## config.mk

```make
export PLATFORM = ihp-sg13g2
export DESIGN_NAME = miniscope_ctrl
export DESIGN_NICKNAME = d
export VERILOG_FILES = /design/src/rtl/miniscope_ctrl.sv
export SDC_FILE = /design/constraint.sdc
export NUM_CORES = 1
export LEC_CHECK = 0
export BUFFER_PORTS_ARGS = -buffer_cell sg13g2_buf_2
export CAP_MARGIN = 20
export CORE_ASPECT_RATIO = 0.5
export CORE_MARGIN = 17
export CORE_UTILIZATION = 45
export DETAILED_ROUTE_END_ITERATION = 8
export GPL_ROUTABILITY_DRIVEN = 0
export PLACE_DENSITY_LB_ADDON = 0.12
export SETUP_SLACK_MARGIN = 0.5
export SLEW_MARGIN = 25
export SYNTH_ARGS = -nofsm -noshare
export SYNTH_HDL_FRONTEND = slang
export SYNTH_SLANG_ARGS = --single-unit
```

## constraint.sdc

```tcl
create_clock -name clock -period 2 [get_ports clock]
set_input_delay 0.6 -clock clock [delete_from_list [all_inputs] [get_ports clock]]
set_output_delay 0.6 -clock clock [all_outputs]
set_load 0.05 [all_outputs]
```

## src/rtl/miniscope_ctrl.sv

```systemverilog
// Miniscope RAM controller: free-running write pointer plus a triggered look-back readout.
// Read data arrives one clock after the read address, so valid, last and done trail the FSM by one cycle.
module miniscope_ctrl #(
  parameter int RAM_ADRB = 11,
  parameter int MXTBIN   = 5
) (
  input  logic                clock,
  input  logic                reset,
  input  logic                mini_write_en,
  input  logic [MXTBIN-1:0]   fifo_tbins_mini,
  input  logic [MXTBIN-1:0]   fifo_pretrig_mini,
  input  logic                mini_start,
  input  logic [1:0]          parity_err_mini,
  output logic                fifo_wen,
  output logic [RAM_ADRB-1:0] fifo_wadr_mini,
  output logic [RAM_ADRB-1:0] fifo_radr_mini,
  output logic                mini_busy,
  output logic                mini_rd_valid,
  output logic                mini_rd_last,
  output logic                mini_done,
  output logic                mini_perr,
  output logic                mini_ovf
);

  typedef enum logic [1:0] {IDLE, READ, FLUSH} state_t;

  state_t              state, state_nxt;
  logic [MXTBIN-1:0]   cnt, cnt_nxt;
  logic [RAM_ADRB-1:0] radr_nxt;
  logic                accept;
  logic                accept_zero;
  logic                read_end;

  // FLUSH accepts a new start so a request landing on the done cycle is not lost.
  always_comb begin
    state_nxt   = state;
    cnt_nxt     = cnt;
    radr_nxt    = fifo_radr_mini;
    accept      = mini_start && (state != READ);
    accept_zero = accept && (fifo_tbins_mini == '0);
    read_end    = (state == READ) && (cnt == MXTBIN'(1));
    case (state)
      IDLE, FLUSH: begin
        state_nxt = IDLE;
        if (accept && !accept_zero) begin
          state_nxt = READ;
          cnt_nxt   = fifo_tbins_mini;
          radr_nxt  = fifo_wadr_mini - {{(RAM_ADRB-MXTBIN){1'b0}}, fifo_pretrig_mini};
        end
      end
      READ: begin
        radr_nxt = fifo_radr_mini + RAM_ADRB'(1);
        cnt_nxt  = cnt - MXTBIN'(1);
        if (read_end) state_nxt = FLUSH;
      end
      default: state_nxt = IDLE;
    endcase
  end

  always_ff @(posedge clock) begin
    if (reset) begin
      state          <= IDLE;
      cnt            <= '0;
      fifo_wen       <= 1'b0;
      fifo_wadr_mini <= '0;
      fifo_radr_mini <= '0;
      mini_rd_valid  <= 1'b0;
      mini_rd_last   <= 1'b0;
      mini_done      <= 1'b0;
      mini_perr      <= 1'b0;
      mini_ovf       <= 1'b0;
    end else begin
      state          <= state_nxt;
      cnt            <= cnt_nxt;
      fifo_radr_mini <= radr_nxt;
      fifo_wen       <= mini_write_en;
      if (fifo_wen) fifo_wadr_mini <= fifo_wadr_mini + RAM_ADRB'(1);
      mini_rd_valid  <= (state == READ);
      mini_rd_last   <= read_end;
      mini_done      <= read_end || accept_zero;
      // A new readout starts with a clean parity flag even if the old last word was bad.
      if (accept) mini_perr <= 1'b0;
      else if (mini_rd_valid && (|parity_err_mini)) mini_perr <= 1'b1;
      if (mini_start && (state == READ)) mini_ovf <= 1'b1;
    end
  end

  assign mini_busy = (state != IDLE);

endmodule

```

==> reports/qor.yml, run 1 <==
sta:
  hold_viol_final: 0
  layout_min_cycle_time_ps: 1430
  rsz0062_at_grt: "yes"
  fmax_mhz: 697
  final.period_utilization: 0.717
  final.setup_skew_ps: 3.00
  maxSlewHeadroom: 0.876
  tightest_slew_ps: 311
  tns_ps: 0
  final_max_slew_viol_count: 0
  setup_violations: 0
  drv_fanout: 0
setup_path:
  critPathArrivalTime_ps: 1510
  critPathMaxFanout: 4
  cp.required_ps: 2080
  worstSetupEndpointType: "register"
  rr_worst_depth: 5
  crit_path_start_kind: "input port"
  path_class: "input port to register"
power:
  comb_power_share: 0.149
  powerDensity_nw_per_um2: 355
  p_int_uw: 1260
  p_clk_frac: 0.210
  pwr-share-seq: 0.641
  p_leak_uw: 0.217
  p_switching_uw: 352
  ir_drop_uv: 2810
  p_sw_frac: 0.218
floorplan:
  core_area_um2: 7720
  dieArea_um2: 15900
  ios: 45
  dieWidth_um: 162
  initial_core_util: 0.479
  well_tap_count: 0
  fp.dieH_um: 98.1
  fp-row-count: 16
synthesis:
  yosys_warnings: 1
  synth.distinct_cells: 30
  netlist_area_um2: 3700
  ys_seq_area_frac: 0.463
  synth_seq_cells: 35
  post_synth.cell_area_avg_um2: 15.7
  syn_inst: 236
clock_network:
  cts.sinks: 35
  cts_max_path_buffers: 2
  cts_tree: "built"
  root_buffer: "buf_4"
  numCtsBuffers: 9
  clkLatencyLatePin_ps: 220
  cts.clk_slew.worst_paths_ps: 40
  htreeDepth: 3
run:
  drv_cap: 0
final_layout:
  drive_gt1_frac: 0.186
  final_cell_mix: "buf_2, nor2_1, dfrbpq_1, tiehi, a21oi_1"
  synthToLayoutAreaGrowth_pct: 23.0
  num-fill-cells: 437
  final_common_cell: "buf_2"
  antenna_cells: 0
  nets: 347
  finalNonFillerCells: 334
  fin_area_um2: 4550
global_route:
  grt_max_degree: 9
  grt_antenna_before_repair: 0
  overflow: 0
  grt_pass1_wl_um: 11100
  grtUsageTotal: 0.0619
  grt_pass1_vias: 1915
placed_design:
  place_area_um2: 4370
  hpwl_um: 5410
  port_buffers: 44
  dp.cells: 318
min_path:
  min_path_type: "register to register"
  whs_path_depth: 2
routing:
  wirelength_um: 6870
  post_drt_wl_per_cell_um: 20.6
  first_pass_iters: 4
  drtAntennaViolNets: 0
  num_vias: 1844
  post-route-drc-count: 0
  drtIter0Drc: 144
  viasPerCell: 5.52
status:
  outcome: "completed"
-- layer usage --
metal / vias to the layer above / share of wire / GRT usage / wire (um)
Metal5: - / 0 / 0 / 0
Metal4: 0 / 0.016 / 0.000898 / 111
Metal1: 1003 / - / - / -
Metal2: 816 / 0.51 / 0.147 / 3530
Metal3: 25 / 0.47 / 0.105 / 3230
-- critical path, stage by stage --
cell and delay (ps):
buf_2 60, nor2b_2 130, a21oi_2 110, o21ai_1 180, nand4_1 140, xor2_1 130, a221oi_1 160
-- sequential cells by signal (all words and copies together) (netlist names) --
name / cells
fifo_wen: 1
cnt: 5
mini_rd_valid: 1
mini_ovf: 1
mini_perr: 1
fifo_radr_mini: 11
fifo_wadr_mini: 11
mini_done: 1
state: 2
mini_rd_last: 1
-- path summary, 6_finish.rpt --
check                                 start                         endpoint  slack [ps]
max                    fifo_pretrig_mini[0]  fifo_radr_mini[10]$_SDFFE_PP0P_         570
min                   mini_ovf$_SDFFE_PP0P_            mini_ovf$_SDFFE_PP0P_         310
max reg2reg  fifo_radr_mini[0]$_SDFFE_PP0P_  fifo_radr_mini[10]$_SDFFE_PP0P_         620
min reg2reg           mini_ovf$_SDFFE_PP0P_            mini_ovf$_SDFFE_PP0P_         310
-- kinds of logic (layout without fill, tap and decap cells) --
logic type | after synthesis | count (layout) | synth area share
AOI/OAI and AO/OA | 47 | 47 | 0.137
xor gates and xnor gates | 23 | 23 | 0.0902
buffers and inverters | 15 | 79 | 0.0314
DFF | 35 | 35 | 0.463
muxes | 3 | 3 | 0.0147
other | 1 | 35 | 0.00196
and+or+nand+nor | 112 | 112 | 0.261
-- power groups by stage --
stage	registers, uW	logic [uW]	clock network, uW
floorplan	1090	118	0
global route	1040	264	379
global placement	1040	238	0
CTS	1030	240	354
finish	1030	240	339
detailed placement	1040	239	0
-- stage by stage --
step,setup slack [ps],utilization,hold slack (ps),total power [uW]
floorplan,381,-,274,1210
global placement,345,0.565,280,1280
detailed placement,320,0.565,297,1280
CTS,553,0.586,309,1630
global route,473,0.589,326,1680
finish,566,0.589,307,1610
-- cell usage after synthesis --
cell type / number / area [um2]
a21o_1: 6 / 76.2
a21oi_1: 17 / 154
a21oi_2: 2 / 29.0
a221oi_1: 7 / 102
a22oi_1: 5 / 54.2
and2_1: 3 / 27.2
and3_1: 1 / 12.7
and4_1: 1 / 14.5
buf_1: 4 / 29.0
buf_4: 3 / 43.5
dfrbpq_1: 35 / 1710
inv_1: 8 / 43.5
mux2_1: 3 / 54.4
nand2_1: 10 / 72.6
nand2b_1: 6 / 54.4
nand3_1: 9 / 81.6
nand3b_1: 2 / 25.4
nand4_1: 7 / 76.2
nor2_1: 43 / 312
nor2_2: 1 / 10.9
nor2b_1: 9 / 81.6
nor2b_2: 2 / 25.4
nor3_1: 11 / 99.8
nor4_1: 1 / 10.9
o21ai_1: 10 / 90.7
or2_1: 4 / 36.3
or3_1: 2 / 25.4
tiehi: 1 / 7.26
xnor2_1: 12 / 174
xor2_1: 11 / 160
-- timing repair --
action	CTS	global route
hold buffers	0	0
gates resized for setup	0	2
endpoints found under the setup margin	0	4
setup buffers	0	2
-- area by class of cell --
| cell class | instances | area (um2) | area share |
|---|---|---|---|
| tie cells | 35 | 254 | 0.0558 |
| inverters | 8 | 43.5 | 0.00957 |
| multi-input cells | 185 | 1890 | 0.414 |
| repair buffers | 57 | 494 | 0.108 |
| clock buffers | 9 | 131 | 0.0287 |
| clock inverters | 5 | 27.2 | 0.00598 |
| flip-flops and latches | 35 | 1710 | 0.377 |
No activity file was read; power rests on OpenSTA's default activity.
==> run 2: changes to the inputs <==
- clock period: 2 -> 1.4 ns (I/O delays scaled with it)
==> reports/qor.yml, run 2 (same netlist as run 1, synthesis figures left out) <==
min_path:
  min_path_type: "register to register"
  whs_path_depth: 2  # unchanged
floorplan:
  well_tap_count: 0  # unchanged
  dieWidth_um: 162  # unchanged
  core_area_um2: 7720  # unchanged
  fp.dieH_um: 98.1  # unchanged
  initial_core_util: 0.479  # unchanged
  fp-row-count: 16  # unchanged
  ios: 45  # unchanged
  dieArea_um2: 15900  # unchanged
clock_network:
  cts_tree: "built"
  htreeDepth: 3  # unchanged
  root_buffer: "buf_4"
  numCtsBuffers: 9  # unchanged
  clkLatencyLatePin_ps: 230  # about the same
  cts.clk_slew.worst_paths_ps: 40  # about the same
  cts.sinks: 35  # unchanged
  cts_max_path_buffers: 2  # unchanged
  holdBufCountCts: 0  # unchanged
final_layout:
  synthToLayoutAreaGrowth_pct: 65.2
  final_cell_mix: "buf_1, nor2_1, buf_8"
  drive_gt1_frac: 0.334  # +0.148
  num-fill-cells: 307  # -30%
  finalNonFillerCells: 422  # +26%
  antenna_cells: 0  # unchanged
  reg_top3: "fifo_radr_mini: 11 flops, fifo_wadr_mini: 11 flops, cnt: 5 flops"
  nets: 433  # +25%
  final_common_cell: "buf_1"
placed_design:
  dp.cells: 337  # +6.0%
  port_buffers: 44  # unchanged
  hpwl_um: 5720  # +5.7%
sta:
  final_max_slew_viol_count: 0  # unchanged
  rsz0062_at_grt: "yes"
  final.setup_skew_ps: 7.67  # +4.67 ps
  hold_viol_final: 0  # unchanged
  final.period_utilization: 0.917
  setup_violations: 0  # unchanged
  maxSlewHeadroom: 0.880  # +0.00425
  tightest_slew_ps: 300  # -10.7 ps
  layout_min_cycle_time_ps: 1280
  drv_fanout: 0  # unchanged
  holdWs_ps: 317  # +9.58 ps
  fmax_mhz: 779
power:
  powerDensity_nw_per_um2: 419  # +18%
  p_leak_uw: 0.162  # -25%
  ir_drop_uv: 9690  # +250%
routing:
  drtAntennaViolNets: 0  # unchanged
  post_drt_wl_per_cell_um: 21.6  # +5.2%
  drtIter0Drc: 156  # +8.3%
  wirelength_um: 9130  # +33%
  post-route-drc-count: 0  # unchanged
  viasPerCell: 5.24  # -5.0%
  first_pass_iters: 4  # unchanged
  num_vias: 2213  # +20%
global_route:
  grt_pass1_wl_um: 13800  # +24%
  grt_antenna_before_repair: 0  # unchanged
  grt_pass1_vias: 2260  # +18%
  grtUsageTotal: 0.0767  # +0.0147
  grt_max_degree: 9  # unchanged
  overflow: 0  # unchanged
setup_path:
  slowest_stage: "a221oi_1"
  cp_top_family: "compound AO/OA/AOI/OAI gates"
  critPathMaxFanout: 3  # -1
  cp_num_cells: 10  # +3
  path_buf_inv: 4  # +3
  critPathArrivalTime_ps: 1390  # -120 ps
  worstSetupEndpointType: "register"
  reg2reg_slack_ps: 170  # -450 ps
  reg2reg_to: "fifo_radr_mini[4]$_SDFFE_PP0P_"
  rr_worst_depth: 8  # +3
  path_class: "input port to register"
  startpoint: "fifo_pretrig_mini[0]"
  crit_end: "fifo_radr_mini[4]$_SDFFE_PP0P_"
  crit_chain: "buf_16 -> nor2b_2 -> buf_1 -> buf_2 -> a221oi_1 -> o21ai_1 -> a21oi_2 -> buf_1 -> xnor2_1 -> a21o_1"
  cp.required_ps: 1510  # -570 ps
  crit_top_cell: "buf_1"
  r2r-start: "fifo_wadr_mini[1]$_SDFFE_PP0P_"
  crit_path_start_kind: "input port"
  critical_path.max_stage_delay_ps: 200  # +20 ps
status:
  outcome: "completed"
run:
  drv_cap: 0  # unchanged
run 2: cell count changes in the layout (fill, tap and decap cells not counted), sizes merged:
| cell | before | now |
|---|---|---|
| buf | 66 | 154 |
run 2: area by class of cell:
type,instances,area (um2),share of cell area
clock buffers,11,145,0.0238
clock inverters,5,27.2,0.00445
inverters,8,43.5,0.00713
multi-input cells,185,1990,0.325
flip-flops and latches,35,1770,0.289
tie cells,35,254,0.0416
repair buffers,143,1890,0.309
run 2: what timing repair did:
action | CTS | global route
endpoints found under the setup margin | 55 | 63
resized for setup | 112 | 27
pin swaps | 25 | 24
setup buffers | 48 | 21
cloned | 0 | 0
run 2: metrics by stage:
stage	instance area [um2]	setup TNS, ps	total power, uW	util	setup slack (ps)
floorplan	4010	-29.2	1740	-	-29.2
global placement	4550	-174	1850	0.589	-59.0
detailed placement	4550	-286	1860	0.589	-76.5
CTS	5820	0	2520	0.754	184
global route	6110	0	2660	0.791	73.9
finish	6110	0	2560	0.791	116
run 2: worst min path at each step:
stage	startpoint	endpoint	slack (ps)
2_1_floorplan	cnt[4]$_SDFFE_PP0P_	cnt[4]$_SDFFE_PP0P_	280
3_3_place_gp	mini_ovf$_SDFFE_PP0P_	mini_ovf$_SDFFE_PP0P_	280
3_5_place_dp	mini_rd_valid$_SDFF_PP0_	mini_perr$_SDFFE_PP0P_	300
4_1_cts	cnt[4]$_SDFFE_PP0P_	cnt[4]$_SDFFE_PP0P_	320
5_1_grt	mini_write_en	fifo_wen$_SDFF_PP0_	320
6_report	cnt[4]$_SDFFE_PP0P_	cnt[4]$_SDFFE_PP0P_	320
run 2: layer usage:
layer,global-route usage,routed length (um),vias to the layer above
Metal1,-,-,1178
Metal5,0,0,-
Metal3,0.119,3760,51
Metal4,0,292,0
Metal2,0.199,5080,984
run 2: worst reg2reg max path: cells and delay by family, from the launching register on:
family	cells	stage delay, ps
flip-flops	1	230
AO/OA/AOI/OAI	4	530
AND/OR/NAND/NOR	1	90
XOR/XNOR	1	90
buffers and inverters	2	170
run 2: power by group:
group | total, uW | switching (uW) | internal, uW
combinational | 542 | 273 | 269
clock | 519 | 257 | 262
sequential | 1500 | 48.0 | 1450
total | 2560 | 578 | 1980
==> run 3: changes to the inputs <==
- CORE_ASPECT_RATIO: 0.5 -> not set
- GPL_TIMING_DRIVEN: not set -> 0
==> reports/qor.yml, run 3 (same netlist as run 1, synthesis figures left out) <==
setup_path:
  crit_path_start_kind: "input port"
  slowest_stage: "a221oi_1"
  crit_chain: "buf_16 -> nor2b_2 -> a21oi_2 -> a221oi_1 -> buf_2 -> buf_8 -> nand3_1 -> xnor2_1 -> a21oi_1"
  path_class: "input port to register"
  critical_path.max_stage_delay_ps: 240  # +40 ps
  rr_worst_depth: 8  # unchanged
  worstSetupEndpointType: "register"
  cp.required_ps: 1500  # about the same
  critPathMaxFanout: 4  # +1
  critPathArrivalTime_ps: 1470  # +80 ps
power:
  ir_drop_uv: 3170  # -67%
  p_leak_uw: 0.165  # +1.5%
  powerDensity_nw_per_um2: 409  # -2.3%
  p_total_uw: 2620  # +2.6%
final_layout:
  synthToLayoutAreaGrowth_pct: 73.4
  finalNonFillerCells: 426  # +0.95%
  nets: 437  # +0.92%
  drive_gt1_frac: 0.345  # +0.0109
  final_cell_mix: "buf_1, buf_8, nor2_1"
  multi_input_area_um2: 1980  # -0.55%
  final_common_cell: "buf_1"
  num-fill-cells: 286  # -6.8%
  reg_top3: "fifo_radr_mini: 11 flops, fifo_wadr_mini: 11 flops, cnt: 5 flops"
  seqCellArea_um2: 1770  # unchanged
  antenna_cells: 0  # unchanged
min_path:
  whs_path_depth: 2  # unchanged
  min_path_type: "register to register"
sta:
  maxSlewHeadroom: 0.848  # -0.0325
  tns_ps: 0  # unchanged
  tightest_slew_ps: 382  # +81.5 ps
  final.period_utilization: 0.983  # +0.0657
  layout_min_cycle_time_ps: 1380  # +92.0 ps
  drv_fanout: 0  # unchanged
  rsz0062_at_grt: "yes"
  final.setup_skew_ps: 5.37  # -2.30 ps
  hold_viol_final: 0  # unchanged
  fmax_mhz: 727  # -6.7%
  final_max_slew_viol_count: 0  # unchanged
  setup_violations: 0  # unchanged
clock_network:
  htreeDepth: 3  # unchanged
  cts.clk_slew.worst_paths_ps: 40  # about the same
  cts.sinks: 35  # unchanged
  root_buffer: "buf_4"
  cts_max_path_buffers: 2  # unchanged
  cts_tree: "built"
  clkLatencyLatePin_ps: 230  # about the same
  numCtsBuffers: 9  # unchanged
global_route:
  overflow: 0  # unchanged
  grt_pass1_vias: 2279  # +0.84%
  grt_pass1_wl_um: 15000  # +9.2%
  grt_antenna_before_repair: 0  # unchanged
  grtUsageTotal: 0.0869  # +0.0102
  grt_max_degree: 9  # unchanged
routing:
  num_vias: 2400  # +8.5%
  first_pass_iters: 4  # unchanged
  routed-wl-metal4_um: 643  # +120%
  wirelength_um: 10400  # +14%
  drtAntennaViolNets: 0  # unchanged
  drtIter0Drc: 184  # +18%
  metal3_length_um: 3930  # +4.5%
  post-route-drc-count: 0  # unchanged
  post_drt_wl_per_cell_um: 24.3  # +13%
  drt-metal2-wl_um: 5780  # +14%
  viasPerCell: 5.63  # +7.4%
floorplan:
  core_area_um2: 7850  # +1.6%
  fp-row-count: 23  # +7
  ios: 45  # unchanged
  dieWidth_um: 125  # -23%
  initial_core_util: 0.472  # -0.00753
  well_tap_count: 0  # unchanged
  dieArea_um2: 15500  # -2.4%
  fp.dieH_um: 125  # +27%
placed_design:
  hpwl_um: 5860  # +2.3%
  dp.cells: 321  # -4.7%
  port_buffers: 43  # -2.3%
run:
  drv_cap: 0  # unchanged
status:
  outcome: "completed"
## run 3: cell types whose count changed in the layout (fill, tap and decap cells not counted), moves of 2 or more
| cell | previous run | this run |
|---|---|---|
| nand2_1 | 7 | 9 |
| buf_16 | 5 | 9 |
| buf_4 | 12 | 16 |
| nor2_2 | 8 | 4 |
| nand2_2 | 3 | 1 |
| buf_8 | 36 | 43 |
| buf_1 | 74 | 68 |
| nor2_1 | 36 | 40 |
| buf_2 | 27 | 22 |
## run 3: timing repair
| action | CTS | global route |
|---|---|---|
| endpoints found under the setup margin | 64 | 59 |
| hold buffers | 0 | 0 |
| pin swaps | 27 | 17 |
| gates resized for setup | 129 | 32 |
| setup buffers | 64 | 25 |
## run 3: worst max-delay path, delay by kind of cell
kind / cells / cell delay (ps)
AO/OA/AOI/OAI: 3 / 420
AND/OR/NAND/NOR: 2 / 210
buffers and inverters: 3 / 270
XOR/XNOR: 1 / 150
## run 3: per-stage QoR
step / hold slack (ps) / cell area (um2) / utilization / setup WS [ps]
floorplan: 279 / 4010 / - / -29.2
global placement: 278 / 4400 / 0.561 / -243
detailed placement: 279 / 4460 / 0.569 / -271
CTS: 304 / 6000 / 0.765 / 143
global route: 320 / 6420 / 0.818 / -37.0
finish: 302 / 6420 / 0.818 / 23.6
## run 3: worst paths after layout
check	startpoint	to	slack (ps)
setup / recovery	fifo_pretrig_mini[0]	fifo_radr_mini[8]$_SDFFE_PP0P_	20
hold reg to reg	mini_ovf$_SDFFE_PP0P_	mini_ovf$_SDFFE_PP0P_	300
setup reg to reg	fifo_wadr_mini[2]$_SDFFE_PP0P_	fifo_radr_mini[8]$_SDFFE_PP0P_	60
hold / removal	mini_ovf$_SDFFE_PP0P_	mini_ovf$_SDFFE_PP0P_	300
## run 3: power by group
group	internal, uW	switching, uW
Combinational	314	292
Clock	262	257
Sequential	1450	49.1
## run 3: layout make-up
| type | instances | area share |
|---|---|---|
| timing repair buffer | 140 | 0.325 |
| sequential | 35 | 0.275 |
| clock inverter | 5 | 0.00424 |
| multi-input combinational | 185 | 0.308 |
| tie | 35 | 0.0396 |
| inverter | 8 | 0.00679 |
| clock buffer | 11 | 0.0226 |
| buffer | 7 | 0.0187 |
## run 3: metal layers
metal	global-route usage	vias up	part of all wire
Metal1	-	1192	-
Metal2	0.244	1097	0.56
Metal3	0.118	108	0.38
Metal4	0.00183	3	0.062
Metal5	0	-	0.0014
